==> src/rtl/mem_arbiter_if.sv <==
// rtl/mem_arbiter_if.sv - core, debug/loader and single-port RAM signal bundle for mem_arbiter
//
// Groups the three ports of the arbiter.
//   slave  : arbiter side (requests in, grants/data out, RAM driven out)
//   master : environment side (core, debug agent and RAM model)
// Core   : c_R_en, c_W_en, c_RW_type[2:0], c_addr[31:0], c_wdata[31:0] -> c_rdata[31:0], c_stall
// Debug  : d_req, d_we, d_RW_type[2:0], d_addr[31:0], d_wdata[31:0]  -> d_gnt, d_rvalid, d_rdata[31:0]
// RAM    : m_R_en, m_W_en, m_RW_type[2:0], m_addr[31:0], m_wdata[31:0] <- m_rdata[31:0]
interface mem_arbiter_if;
  logic        c_R_en;
  logic        c_W_en;
  logic [2:0]  c_RW_type;
  logic [31:0] c_addr;
  logic [31:0] c_wdata;
  logic [31:0] c_rdata;
  logic        c_stall;

  logic        d_req;
  logic        d_we;
  logic [2:0]  d_RW_type;
  logic [31:0] d_addr;
  logic [31:0] d_wdata;
  logic        d_gnt;
  logic        d_rvalid;
  logic [31:0] d_rdata;

  logic        m_R_en;
  logic        m_W_en;
  logic [2:0]  m_RW_type;
  logic [31:0] m_addr;
  logic [31:0] m_wdata;
  logic [31:0] m_rdata;

  modport slave (
    input  c_R_en, c_W_en, c_RW_type, c_addr, c_wdata,
    output c_rdata, c_stall,
    input  d_req, d_we, d_RW_type, d_addr, d_wdata,
    output d_gnt, d_rvalid, d_rdata,
    output m_R_en, m_W_en, m_RW_type, m_addr, m_wdata,
    input  m_rdata
  );

  modport master (
    output c_R_en, c_W_en, c_RW_type, c_addr, c_wdata,
    input  c_rdata, c_stall,
    output d_req, d_we, d_RW_type, d_addr, d_wdata,
    input  d_gnt, d_rvalid, d_rdata,
    input  m_R_en, m_W_en, m_RW_type, m_addr, m_wdata,
    output m_rdata
  );
endinterface

==> src/rtl/mem_arbiter.sv <==
// rtl/mem_arbiter.sv - two-requester (core, debug/loader) arbiter for one single-port RAM
//
// Ports:
//   clk   : clock, all state on rising edge
//   rst_n : asynchronous active-low reset
//   bus   : mem_arbiter_if.slave (core, debug and RAM signal groups)
// Optional feature macro: MEM_ARBITER_RR_EN
//   defined   -> conflicts resolved round-robin (requester not granted most recently wins)
//   undefined -> conflicts resolved with fixed core priority (debug may starve)
// New RAM accesses are issued only in IDLE; reads spend one extra cycle
// (RD_CORE / RD_DBG) while the RAM returns data.
module mem_arbiter (
  input  logic          clk,
  input  logic          rst_n,
  mem_arbiter_if.slave  bus
);

  typedef enum logic [1:0] {IDLE, RD_CORE, RD_DBG} state_t;

  state_t      state;
  logic [31:0] d_rdata_q;
  logic        core_req;
  logic        dbg_req;
  logic        in_idle;
  logic        core_pri;
  logic        core_win;
  logic        dbg_win;

`ifdef MEM_ARBITER_RR_EN
  // 1 when the debug port was granted most recently; core gets the next conflict.
  logic last_dbg;
  assign core_pri = last_dbg;
`else
  assign core_pri = 1'b1;
`endif

  assign core_req = bus.c_R_en | bus.c_W_en;
  assign dbg_req  = bus.d_req;
  // Gating with rst_n keeps every grant and RAM strobe low while reset is held.
  assign in_idle  = rst_n && (state == IDLE);
  assign core_win = in_idle && core_req && (!dbg_req || core_pri);
  assign dbg_win  = in_idle && dbg_req && !core_win;

  always_comb begin
    bus.m_R_en    = 1'b0;
    bus.m_W_en    = 1'b0;
    bus.m_RW_type = 3'd0;
    bus.m_addr    = 32'd0;
    bus.m_wdata   = 32'd0;
    if (core_win) begin
      bus.m_R_en    = bus.c_R_en;
      bus.m_W_en    = bus.c_W_en;
      bus.m_RW_type = bus.c_RW_type;
      bus.m_addr    = bus.c_addr;
      bus.m_wdata   = bus.c_wdata;
    end else if (dbg_win) begin
      bus.m_R_en    = !bus.d_we;
      bus.m_W_en    = bus.d_we;
      bus.m_RW_type = bus.d_RW_type;
      bus.m_addr    = bus.d_addr;
      bus.m_wdata   = bus.d_wdata;
    end
  end

  always_comb begin
    bus.d_gnt    = dbg_win;
    bus.d_rvalid = rst_n && (state == RD_DBG);
    // Read data is presented with d_rvalid and then held by the register.
    bus.d_rdata  = bus.d_rvalid ? bus.m_rdata : d_rdata_q;
    bus.c_rdata  = (rst_n && (state == RD_CORE)) ? bus.m_rdata : 32'd0;
    // The core completes on a granted write or in its read-return cycle;
    // any other cycle with a core request present is a stall.
    bus.c_stall  = rst_n && core_req &&
                   !((core_win && bus.c_W_en) || (state == RD_CORE));
  end

  always_ff @(posedge clk or negedge rst_n) begin
    if (!rst_n) begin
      state     <= IDLE;
      d_rdata_q <= 32'd0;
`ifdef MEM_ARBITER_RR_EN
      last_dbg  <= 1'b1;
`endif
    end else begin
`ifdef MEM_ARBITER_RR_EN
      if (core_win)
        last_dbg <= 1'b0;
      else if (dbg_win)
        last_dbg <= 1'b1;
`endif
      case (state)
        IDLE: begin
          if (core_win && bus.c_R_en)
            state <= RD_CORE;
          else if (dbg_win && !bus.d_we)
            state <= RD_DBG;
        end
        RD_CORE: state <= IDLE;
        RD_DBG: begin
          d_rdata_q <= bus.m_rdata;
          state     <= IDLE;
        end
        default: state <= IDLE;
      endcase
    end
  end

endmodule
==> src/flat_wrapper.sv <==
// flat-port wrapper written by rule: the top's interface ports become plain ports
module mem_arbiter_flat 
  (clk, rst_n, bus_c_R_en, bus_c_W_en, bus_c_RW_type, bus_c_addr, bus_c_wdata, bus_c_rdata, bus_c_stall, bus_d_req, bus_d_we, bus_d_RW_type, bus_d_addr, bus_d_wdata, bus_d_gnt, bus_d_rvalid, bus_d_rdata, bus_m_R_en, bus_m_W_en, bus_m_RW_type, bus_m_addr, bus_m_wdata, bus_m_rdata);
  mem_arbiter_if bus_i ();
  input  logic clk;
  input  logic rst_n;
  input wire logic [$bits(bus_i.c_R_en)-1:0] bus_c_R_en;
  input wire logic [$bits(bus_i.c_W_en)-1:0] bus_c_W_en;
  input wire logic [$bits(bus_i.c_RW_type)-1:0] bus_c_RW_type;
  input wire logic [$bits(bus_i.c_addr)-1:0] bus_c_addr;
  input wire logic [$bits(bus_i.c_wdata)-1:0] bus_c_wdata;
  output wire logic [$bits(bus_i.c_rdata)-1:0] bus_c_rdata;
  output wire logic [$bits(bus_i.c_stall)-1:0] bus_c_stall;
  input wire logic [$bits(bus_i.d_req)-1:0] bus_d_req;
  input wire logic [$bits(bus_i.d_we)-1:0] bus_d_we;
  input wire logic [$bits(bus_i.d_RW_type)-1:0] bus_d_RW_type;
  input wire logic [$bits(bus_i.d_addr)-1:0] bus_d_addr;
  input wire logic [$bits(bus_i.d_wdata)-1:0] bus_d_wdata;
  output wire logic [$bits(bus_i.d_gnt)-1:0] bus_d_gnt;
  output wire logic [$bits(bus_i.d_rvalid)-1:0] bus_d_rvalid;
  output wire logic [$bits(bus_i.d_rdata)-1:0] bus_d_rdata;
  output wire logic [$bits(bus_i.m_R_en)-1:0] bus_m_R_en;
  output wire logic [$bits(bus_i.m_W_en)-1:0] bus_m_W_en;
  output wire logic [$bits(bus_i.m_RW_type)-1:0] bus_m_RW_type;
  output wire logic [$bits(bus_i.m_addr)-1:0] bus_m_addr;
  output wire logic [$bits(bus_i.m_wdata)-1:0] bus_m_wdata;
  input wire logic [$bits(bus_i.m_rdata)-1:0] bus_m_rdata;
  assign bus_i.c_R_en = bus_c_R_en;
  assign bus_i.c_W_en = bus_c_W_en;
  assign bus_i.c_RW_type = bus_c_RW_type;
  assign bus_i.c_addr = bus_c_addr;
  assign bus_i.c_wdata = bus_c_wdata;
  assign bus_c_rdata = bus_i.c_rdata;
  assign bus_c_stall = bus_i.c_stall;
  assign bus_i.d_req = bus_d_req;
  assign bus_i.d_we = bus_d_we;
  assign bus_i.d_RW_type = bus_d_RW_type;
  assign bus_i.d_addr = bus_d_addr;
  assign bus_i.d_wdata = bus_d_wdata;
  assign bus_d_gnt = bus_i.d_gnt;
  assign bus_d_rvalid = bus_i.d_rvalid;
  assign bus_d_rdata = bus_i.d_rdata;
  assign bus_m_R_en = bus_i.m_R_en;
  assign bus_m_W_en = bus_i.m_W_en;
  assign bus_m_RW_type = bus_i.m_RW_type;
  assign bus_m_addr = bus_i.m_addr;
  assign bus_m_wdata = bus_i.m_wdata;
  assign bus_i.m_rdata = bus_m_rdata;
  mem_arbiter u_core (.clk(clk), .rst_n(rst_n), .bus(bus_i));
endmodule
==> config.mk <==
export PLATFORM = ihp-sg13g2
export DESIGN_NAME = mem_arbiter_flat
export DESIGN_NICKNAME = d
export VERILOG_FILES = /design/src/rtl/mem_arbiter_if.sv /design/src/rtl/mem_arbiter.sv /design/src/flat_wrapper.sv
export SDC_FILE = /design/constraint.sdc
export NUM_CORES = 1
export LEC_CHECK = 0
export ABC_AREA = 0
export BUFFER_PORTS_ARGS = -buffer_cell sg13g2_buf_4
export CELL_PAD_IN_SITES_DETAIL_PLACEMENT = 0
export CELL_PAD_IN_SITES_GLOBAL_PLACEMENT = 2
export CORE_ASPECT_RATIO = 0.7
export CORE_MARGIN = 20
export CORE_UTILIZATION = 22
export DETAILED_ROUTE_END_ITERATION = 12
export HOLD_SLACK_MARGIN = 0.03
export PLACE_DENSITY = 0.94
export SLEW_MARGIN = 0
export SYNTH_ARGS = -nofsm -noshare
export SYNTH_HDL_FRONTEND = slang
export SYNTH_SLANG_ARGS = --single-unit
==> constraint.sdc <==
create_clock -name clk -period 1.07 [get_ports clk]
set_input_delay 0.1605 -clock clk [delete_from_list [all_inputs] [get_ports clk]]
set_output_delay 0.1605 -clock clk [all_outputs]
set_load 0.03 [all_outputs]
==> results_dict.tcl, run 1 <==
set metrics [dict create \
    r2r_slack_ns 0.06 \
    dieArea_um2 40300 \
    synth_top_cell_by_area "dfrbpq_1" \
    r2r-start "u_core.state[1]$_DFFE_PN0P_" \
    fin_ws_ns -0.0908 \
    design_area_um2 13100 \
    boundaryPins 308 \
    hold_class "input port to flip-flop" \
    cts_tree "done" \
    final_net_count 937 \
    dp_slack_ns -0.112 \
    clk_pin_slew_ns 0.03 \
    grt_antenna_before_repair 0 \
    first_pass_iters 4 \
    rsz0062_at_grt "yes" \
    portBuffers 307 \
    critPathKind "flip-flop to primary output" \
    yosysUniqueCellTypes 21 \
    wire_per_inst_um 35.6 \
    start_kind "flip-flop" \
    fin_hold_ws_ns 0.136 \
    netlist_instances 397 \
    period_needed_ns 1.16 \
    placed_area_um2 10400 \
    syn_to_final_growth_pct 133 \
    netlist.area_leader.share_pct 29.5 \
    cp-end-kind "primary output" \
    diodes 0 \
    max_clock_freq_mhz 861 \
    clkSinkCount 34 \
    violations "setup timing" \
    cp.arrival_ns 1.00 \
    die_y_um 174 \
    drive_gt1_share_pct 60.7 \
    postRouteWirelength_mm 27.4 \
    grt_pass1_wl_mm 39.9 \
    critPathRequiredTime_ns 0.91 \
    vdd_ir_drop_max_v 0.00756 \
    status "finished, violations left" \
    hpwl_mm 23.0 \
    finalPower_w 0.00612 \
    clkLatencyLatePin_ns 0.17 \
    cts_max_path_buffers 2 \
    synth_area_leaders "dfrbpq_1, mux2_1, a21oi_1" \
    syn_area_per_cell_um2 14.2 \
    hold_viol 0 \
    synth_warnings 1 \
    synth_seq_area_share_pct 29.5 \
    numCtsBuffers 9 \
    setup_viol 118 \
    place_congestion 0.627 \
    die_w_um 232 \
    vias 4264 \
    fin_skew_ns 0.00141 \
    grt-ovfl-total 0 \
    hp-start "bus_d_we" \
    cap_violations 0 \
    worst_pin_slew_ns 0.224 \
    htreeDepth 3 \
    start_util_pct 23.0 \
    grt_max_degree 9 \
    ys_seq_elements 34 \
    synth_nets 569 \
    rows 34 \
    crit_fanout 8 \
    final_antenna_net_count 0 \
    post-route-drc-count 0 \
    drtIter0Drc 234 \
    grt_pass1_vias 4682 \
    clockRootBuffer "buf_8" \
    leakage_nw 904 \
    p_per_area_nw_per_um2 466 \
    final_util_pct 53.5 \
    core_region_area_um2 24600 \
    min_to "u_core.state[1]$_DFFE_PN0P_" \
    drv_fanout 0 \
    taps 0 \
    syn_area_um2 5650 \
    r2r_cells 4 \
    timing.final.crit_share_pct 108 \
    slew_headroom_pct 91.1 \
    hold_depth 2 \
    final_max_slew_viol_count 0 \
    via_per_inst 5.54 \
    track_usage_pct 8.86 \
    r2r_end "u_core.d_rdata_q[0]$_DFFE_PN0P_" \
]
-- how the worst max path moves through the flow --
stage	startpoint	to	slack, ns	cells past startpoint
4_1_cts	u_core.state[1]$_DFFE_PN0P_	bus_d_rdata[29]	-0.09	6
2_1_floorplan	u_core.state[1]$_DFFE_PN0P_	bus_d_rdata[10]	0.10	6
6_report	u_core.state[1]$_DFFE_PN0P_	bus_d_rdata[14]	-0.09	6
5_1_grt	u_core.state[1]$_DFFE_PN0P_	bus_d_rdata[5]	-0.15	6
3_3_place_gp	rst_n	bus_m_wdata[30]	-0.09	7
3_5_place_dp	rst_n	bus_m_wdata[30]	-0.11	7
-- Yosys cell counts, drive strengths merged --
library cell	count
nand2b	1
inv	3
nand3	67
nor3	1
buf	44
o21ai	1
a21oi	69
mux2	64
and3	1
dfrbpq	34
nand2	69
or2	1
and2	33
nor2b	3
nor2	6
-- state kept, by name (all words and copies together) (netlist names) --
name	count
u_core.d_rdata_q	32
u_core.state	2
-- cell families (layout without fill, tap and decap cells) --
logic type	count (synthesis)	count (layout)	share of synthesized area [%]
buf+inv	47	419	11.7
simple gates	182	182	27.0
mux	64	64	20.6
compound gates	70	70	11.2
flops	34	34	29.5
-- layer usage --
metal | global-route usage [%] | vias up | wire, um
Metal1 | - | 2140 | -
Metal2 | 25.1 | 2047 | 16900
Metal3 | 11.5 | 77 | 9780
Metal4 | 0.509 | 0 | 759
Metal5 | 0 | - | 0
-- worst max-delay path, stage by stage (launching register included) --
cell,delay [ns]
dfrbpq_2,0.20
nor2b_2,0.12
nand2_2,0.07
buf_8,0.10
buf_16,0.08
mux2_1,0.16
buf_8,0.10
-- repair_timing --
action                                  CTS  global route
endpoints found under the setup margin  149           140
resized for setup                       253            38
setup buffers                             8             3
hold buffers                              0             0
pin swaps                                30             8
-- stage by stage --
| step | TNS (ns) | std cells |
|---|---|---|
| 3_3_place_gp | -3.67 | 744 |
| 4_1_cts | -6.02 | 767 |
| 2_1_floorplan | 0 | 397 |
| 6_report | -6.61 | 769 |
| 3_5_place_dp | -5.77 | 744 |
| 5_1_grt | -14.20 | 769 |
-- where the power goes --
part	internal [W]	switching, W
Combinational	0.00174	0.00119
Clock	0.000633	0.000368
Sequential	0.00209	0.0000976
Total	0.00446	0.00165
-- placed cells by master (no fill, tap or decap) --
master    instances
dfrbpq_1         33
nand2_2           1
mux2_1           64
o21ai_1           1
nor3_1            1
and2_2            7
or2_2             1
nor2b_2           2
nand3_1          67
nand2_1          68
nand2b_1          1
dfrbpq_2          1
and2_1           26
a21oi_1           2
inv_2             1
a21oi_2          67
nor2_2            4
buf_1            27
nor2b_1           1
and3_1            1
buf_4           181
buf_8           167
nor2_1            2
buf_2            18
buf_16           17
inv_1             8
-- cell type report --
type                            count  area, um2
Clock buffer                        9        212
Clock inverter                      6       32.7
Fill cell                        1355      11400
Multi-Input combinational cell    316       3720
Timing Repair Buffer              401       7480
Inverter                            3       18.1
Sequential cell                    34       1670
No activity file was read; power rests on OpenSTA's default activity.
==> inputs of run 2 (changes only) <==
--- a/config.mk
+++ b/config.mk
@@ -5,16 +5,16 @@
 export SDC_FILE = /design/constraint.sdc
 export NUM_CORES = 1
 export LEC_CHECK = 0
-export ABC_AREA = 0
+export ABC_AREA = 1
 export BUFFER_PORTS_ARGS = -buffer_cell sg13g2_buf_4
 export CELL_PAD_IN_SITES_DETAIL_PLACEMENT = 0
 export CELL_PAD_IN_SITES_GLOBAL_PLACEMENT = 2
 export CORE_ASPECT_RATIO = 0.7
 export CORE_MARGIN = 20
-export CORE_UTILIZATION = 22
+export CORE_UTILIZATION = 21
 export DETAILED_ROUTE_END_ITERATION = 12
 export HOLD_SLACK_MARGIN = 0.03
-export PLACE_DENSITY = 0.94
+export PLACE_DENSITY = 0.92
 export SLEW_MARGIN = 0
 export SYNTH_ARGS = -nofsm -noshare
 export SYNTH_HDL_FRONTEND = slang
==> results_dict.tcl, run 2 <==
set metrics [dict create \
    status "finished, violations left" \
    violations "setup timing" \
    portBuffers 307 \
    layout.cells.non_filler 893 \
    fill_cells 1662 \
    rsz0062_at_grt "yes" \
    final_net_count 1061 \
    core_region_area_um2 27400 \
    crit_fanout 8 \
    start_util_pct 21.9 \
    cp.arrival_ns 1.03 \
    postRouteWirelength_mm 25.6 \
    cap_violations 0 \
    die_y_um 182 \
    synth_area_leaders "dfrbpq_1, nand3_1, nand2_1" \
    drive_gt1_share_pct 54.9 \
    wire_per_inst_um 28.6 \
    first_pass_iters 4 \
    numCtsBuffers 9 \
    place_congestion 0.606 \
    ys_dominant_reg_cell "dfrbpq_1" \
    hold_class "input port to flip-flop" \
    syn_to_final_growth_pct 118 \
    yosysUniqueCellTypes 14 \
    rows 36 \
    grt_pass1_wl_mm 37.2 \
    critPathKind "flip-flop to primary output" \
    placed_area_um2 10700 \
    vdd_ir_drop_max_v 0.0149 \
    synth_seq_area_share_pct 27.7 \
    cp-end-kind "primary output" \
    dieArea_um2 44000 \
    cts_tree "done" \
    place_inst 864 \
    crit_chain "nor3_2 > buf_8 > buf_16 > buf_16 > nand3_1 > nand2_2 > buf_8" \
    fin_ws_ns -0.125 \
    mostFrequentLayoutCell "buf_4" \
    diodes 0 \
    track_usage_pct 7.48 \
    via_per_inst 5.03 \
    synth_warnings 1 \
    yosys-top-cells-count "nand3_1, nand2_1, o21ai_1" \
    drtIter0Drc 141 \
    max_stage_delay_ns 0.21 \
    critPathRequiredTime_ns 0.91 \
    final_max_slew_viol_count 0 \
    taps 0 \
    start_kind "flip-flop" \
    grt_pass1_vias 4899 \
    crit_slowest_cell "dfrbpq_2" \
    post-route-drc-count 0 \
    grt_max_degree 9 \
    clk_pin_slew_ns 0.03 \
    netlist.area_leader.share_pct 27.7 \
    boundaryPins 308 \
    setup_viol 134 \
    hold_viol 0 \
    final_antenna_net_count 0 \
    htreeDepth 3 \
    design_area_um2 13100 \
    vias 4495 \
    cts_max_path_buffers 2 \
    final_util_pct 47.7 \
    clockRootBuffer "buf_8" \
    ys_seq_elements 34 \
    grt_antenna_before_repair 0 \
    leakage_nw 1070 \
    fin_hold_ws_ns 0.212 \
    synth_nets 677 \
    slew_headroom_pct 91.1 \
    period_needed_ns 1.19 \
    largest_reg_flops 32 \
    grt-ovfl-total 0 \
    drv_fanout 0 \
    max_clock_freq_mhz 837 \
    syn_area_um2 6010 \
    reg.largest.list "u_core.d_rdata_q: 32 flops, u_core.state: 2 flops" \
    clkLatencyLatePin_ns 0.17 \
    timing.final.crit_share_pct 112 \
    p_per_area_nw_per_um2 463 \
    final_cell_mix "buf_4, buf_8, nand3_1" \
    fin_skew_ns 0.00190 \
    synth_top_cell_by_area "dfrbpq_1" \
    worst_pin_slew_ns 0.224 \
    synth_most_common_cell "nand3_1" \
    die_w_um 242 \
    regMostFlops "u_core.d_rdata_q" \
    netlist_instances 505 \
    clkSinkCount 34 \
    hpwl_mm 21.8 \
    syn_area_per_cell_um2 11.9 \
]
[run 2: changes by cell type after synthesis, moves of 14 or more]
cell	previous run	this run
mux2_1	64	0
buf_2	23	8
nand2_1	68	135
nor2_1	6	34
inv_1	3	40
o21ai_1	1	65
buf_8	9	23
and2_1	33	0
nand3_1	67	139
buf_4	3	17
a21oi_1	69	0
[run 2: worst paths after layout]
check | from | end | slack (ns) | cells after the start
min reg2reg | u_core.d_rdata_q[12]$_DFFE_PN0P_ | u_core.d_rdata_q[12]$_DFFE_PN0P_ | 0.29 | 2
max | u_core.state[0]$_DFFE_PN0P_ | bus_m_addr[30] | -0.12 | 7
max in group asynchronous | rst_n | u_core.d_rdata_q[25]$_DFFE_PN0P_ | 0.26 | 5
min | bus_m_rdata[24] | u_core.d_rdata_q[24]$_DFFE_PN0P_ | 0.21 | 3
max reg2reg | u_core.state[0]$_DFFE_PN0P_ | u_core.state[1]$_DFFE_PN0P_ | 0.14 | 7
min in group asynchronous | rst_n | u_core.state[0]$_DFFE_PN0P_ | 0.29 | 2
[run 2: final cells by class]
cell class,instances,area (um2),area share [%]
inverters,42,247,1.88
clock buffers,9,212,1.62
flip-flops and latches,34,1670,12.7
clock inverters,6,32.7,0.249
repair buffers,423,7470,57.0
multi-input cells,379,3470,26.5
[run 2: repair_timing]
| action | 4_1_cts | 5_1_grt |
|---|---|---|
| hold buffers | 0 | 0 |
| gates resized for setup | 214 | 46 |
| pin swaps | 57 | 15 |
| setup endpoints to repair | 136 | 137 |
| setup buffers | 18 | 2 |
[run 2: cells by family (layout without fill, tap and decap cells)]
kind of cell | Yosys count | in the layout | share of synthesized area, %
AND/OR/NAND/NOR | 314 | 314 | 42.7
flip-flops | 34 | 34 | 27.7
buffers and inverters | 92 | 480 | 19.8
AO/OA/AOI/OAI | 65 | 65 | 9.81
[run 2: critical path, delay by kind of cell (launching register included)]
family,cells,cell delay [ns]
buffers and inverters,4,0.36
flip-flops,1,0.21
AND/OR/NAND/NOR,3,0.30
[run 2: through the flow]
step / setup WS (ns) / TNS (ns) / power (W)
floorplan: 0.0754 / 0 / 0.00341
global placement: -0.102 / -3.79 / 0.00462
detailed placement: -0.136 / -4.23 / 0.00462
CTS: -0.130 / -11.23 / 0.00606
global route: -0.215 / -20.54 / 0.00636
finish: -0.125 / -9.94 / 0.00606
[run 2: power by group]
part           internal (W)  total, W  switching (W)
registers           0.00214   0.00226       0.000112
clock network      0.000633   0.00101       0.000374
logic               0.00149   0.00279        0.00130
total               0.00427   0.00606        0.00179
[run 2: routing by layer]
| metal | GRT usage [%] | wire length, um |
|---|---|---|
| Metal4 | 0.118 | 275 |
| Metal3 | 12.9 | 11900 |
| Metal5 | 0 | 0 |
| Metal2 | 17.4 | 13400 |
==> inputs of run 3 (changes only) <==
--- a/config.mk
+++ b/config.mk
@@ -10,7 +10,7 @@
 export CELL_PAD_IN_SITES_DETAIL_PLACEMENT = 0
 export CELL_PAD_IN_SITES_GLOBAL_PLACEMENT = 2
 export CORE_ASPECT_RATIO = 0.7
-export CORE_MARGIN = 20
+export CORE_MARGIN = 22
 export CORE_UTILIZATION = 21
 export DETAILED_ROUTE_END_ITERATION = 12
 export HOLD_SLACK_MARGIN = 0.03
==> results_dict.tcl, run 3 (synthesis results as in run 2) <==
set metrics [dict create \
    die_w_um 246 \
    grt_max_degree 9 \
    grt_antenna_before_repair 0 \
    drv_fanout 0 \
    cts_tree "done" \
    core_region_area_um2 28300 \
    hp-start "bus_m_rdata[18]" \
    fin_hold_ws_ns 0.208 \
    rows 37 \
    hold_class "input port to flip-flop" \
    use_metal2_pct 18.2 \
    fill_cells 1600 \
    setup_viol 136 \
    path_delay_family "buffers and inverters" \
    first_pass_iters 4 \
    boundaryPins 308 \
    crit_buf_inv 6 \
    crit_chain "inv_4 > nand3_1 > buf_8 > buf_16 > buf_16 > buf_8 > nand2_2 > o21ai_1 > buf_4" \
    violations "setup timing" \
    grt_pass1_wl_mm 38.3 \
    vias 4616 \
    taps 0 \
    vdd_ir_drop_max_v 0.0125 \
    cp-end-kind "primary output" \
    period_needed_ns 1.26 \
    wire_per_inst_um 29.6 \
    start_kind "flip-flop" \
    r2r-start "u_core.state[1]$_DFFE_PN0P_" \
    r2r_cells 8 \
    crit_slowest_cell "dfrbpq_2" \
    cap_violations 0 \
    ff_latch_area_um2 1670 \
    grt-ovfl-total 0 \
    setup_tns_ns -15.32 \
    reg.largest.list "u_core.d_rdata_q: 32 flops, u_core.state: 2 flops" \
    htreeDepth 3 \
    hold_viol 0 \
    final_antenna_net_count 0 \
    grt_pass1_vias 4962 \
    die_y_um 186 \
    grt_busiest_layer "Metal2" \
    regMostFlops "u_core.d_rdata_q" \
    p_per_area_nw_per_um2 446 \
    max_clock_freq_mhz 794 \
    via_per_inst 5.08 \
    placed_area_um2 10700 \
    timing.final.crit_share_pct 118 \
    leakage_nw 1100 \
    startpoint "u_core.state[0]$_DFFE_PN0P_" \
    track_usage_pct 7.46 \
    start_util_pct 21.3 \
    clkLatencyLatePin_ns 0.17 \
    syn_to_final_growth_pct 134 \
    rsz0062_at_grt "yes" \
    crit_fanout 8 \
    critPathKind "flip-flop to primary output" \
    slew_headroom_pct 91.2 \
    worst_pin_slew_ns 0.220 \
    portBuffers 307 \
    diodes 0 \
    r2r_end "u_core.state[0]$_DFFE_PN0P_" \
    cp.arrival_ns 1.10 \
    numCtsBuffers 9 \
    final_cell_mix "buf_4, buf_8, nand3_1" \
    design_area_um2 14100 \
    critPathCapture "bus_d_rdata[14]" \
    fin_skew_ns 0.00295 \
    grt_use_metal3_pct 12.3 \
    drtIter0Drc 168 \
    mostFrequentLayoutCell "buf_4" \
    cts_max_path_buffers 2 \
    status "finished, violations left" \
    place_congestion 0.623 \
    max_stage_delay_ns 0.21 \
    grt_use_metal4_pct 0 \
    multi_input_area_um2 3500 \
    final_net_count 1076 \
    clk_pin_slew_ns 0.03 \
    final_util_pct 49.8 \
    postRouteWirelength_mm 26.8 \
    drive_gt1_share_pct 57.7 \
    dieArea_um2 45700 \
    post-route-drc-count 0 \
    clkSinkCount 34 \
    r2r_slack_ns 0.08 \
    final_max_slew_viol_count 0 \
    largest_reg_flops 32 \
    cp.depth 9 \
    fin_ws_ns -0.189 \
    hpwl_mm 21.9 \
    clockRootBuffer "buf_8" \
    critPathRequiredTime_ns 0.91 \
]
-- run 3: changes by cell type in the layout (fill, tap and decap cells not counted), sizes merged --
| cell | previous run | this run |
|---|---|---|
| buf | 432 | 447 |
-- run 3: per-layer routing --
| metal | routed length (um) | vias to the layer above |
|---|---|---|
| Metal5 | 0 | - |
| Metal4 | 76 | 0 |
| Metal3 | 11900 | 22 |
| Metal2 | 14900 | 2113 |
| Metal1 | - | 2481 |
-- run 3: layout make-up --
cell class	instances	area share (%)
clock buffers	9	1.51
flip-flops and latches	34	11.9
inverters	42	1.78
clock inverters	6	0.232
repair buffers	438	59.7
multi-input cells	379	24.9
-- run 3: worst register-to-register path, delay by kind of cell (launching register included) --
family	cells	stage delay, ns
and+or+nand+nor	2	0.19
DFF	1	0.19
buffers and inverters	6	0.50
-- run 3: worst min-delay path by stage --
stage	end	cells past startpoint	slack [ns]
global route	u_core.d_rdata_q[18]$_DFFE_PN0P_	3	0.21
detailed placement	u_core.d_rdata_q[15]$_DFFE_PN0P_	2	0.28
finish	u_core.d_rdata_q[18]$_DFFE_PN0P_	3	0.21
CTS	u_core.d_rdata_q[20]$_DFFE_PN0P_	3	0.19
floorplan	u_core.d_rdata_q[0]$_DFFE_PN0P_	0	0.26
global placement	u_core.d_rdata_q[16]$_DFFE_PN0P_	2	0.28
-- run 3: power breakdown --
part	total (W)	internal, W	switching (W)
clock network	0.00103	0.000634	0.000398
logic	0.00297	0.00163	0.00134
registers	0.00227	0.00214	0.000125
-- run 3: per-stage QoR --
stage	power [W]	setup slack [ns]	instances
after floorplan	0.00341	0.0754	505
after global placement	0.00462	-0.162	864
after detailed placement	0.00464	-0.286	868
after CTS	0.00619	-0.199	907
after global routing	0.00657	-0.283	908
final	0.00627	-0.189	908
-- run 3: repair_timing --
| item | in CTS | in global routing |
|---|---|---|
| setup buffers | 24 | 8 |
| pin swaps | 83 | 45 |
| hold buffers | 0 | 0 |
| setup endpoints to repair | 136 | 137 |
| cloned | 0 | 0 |
| gates resized for setup | 268 | 81 |
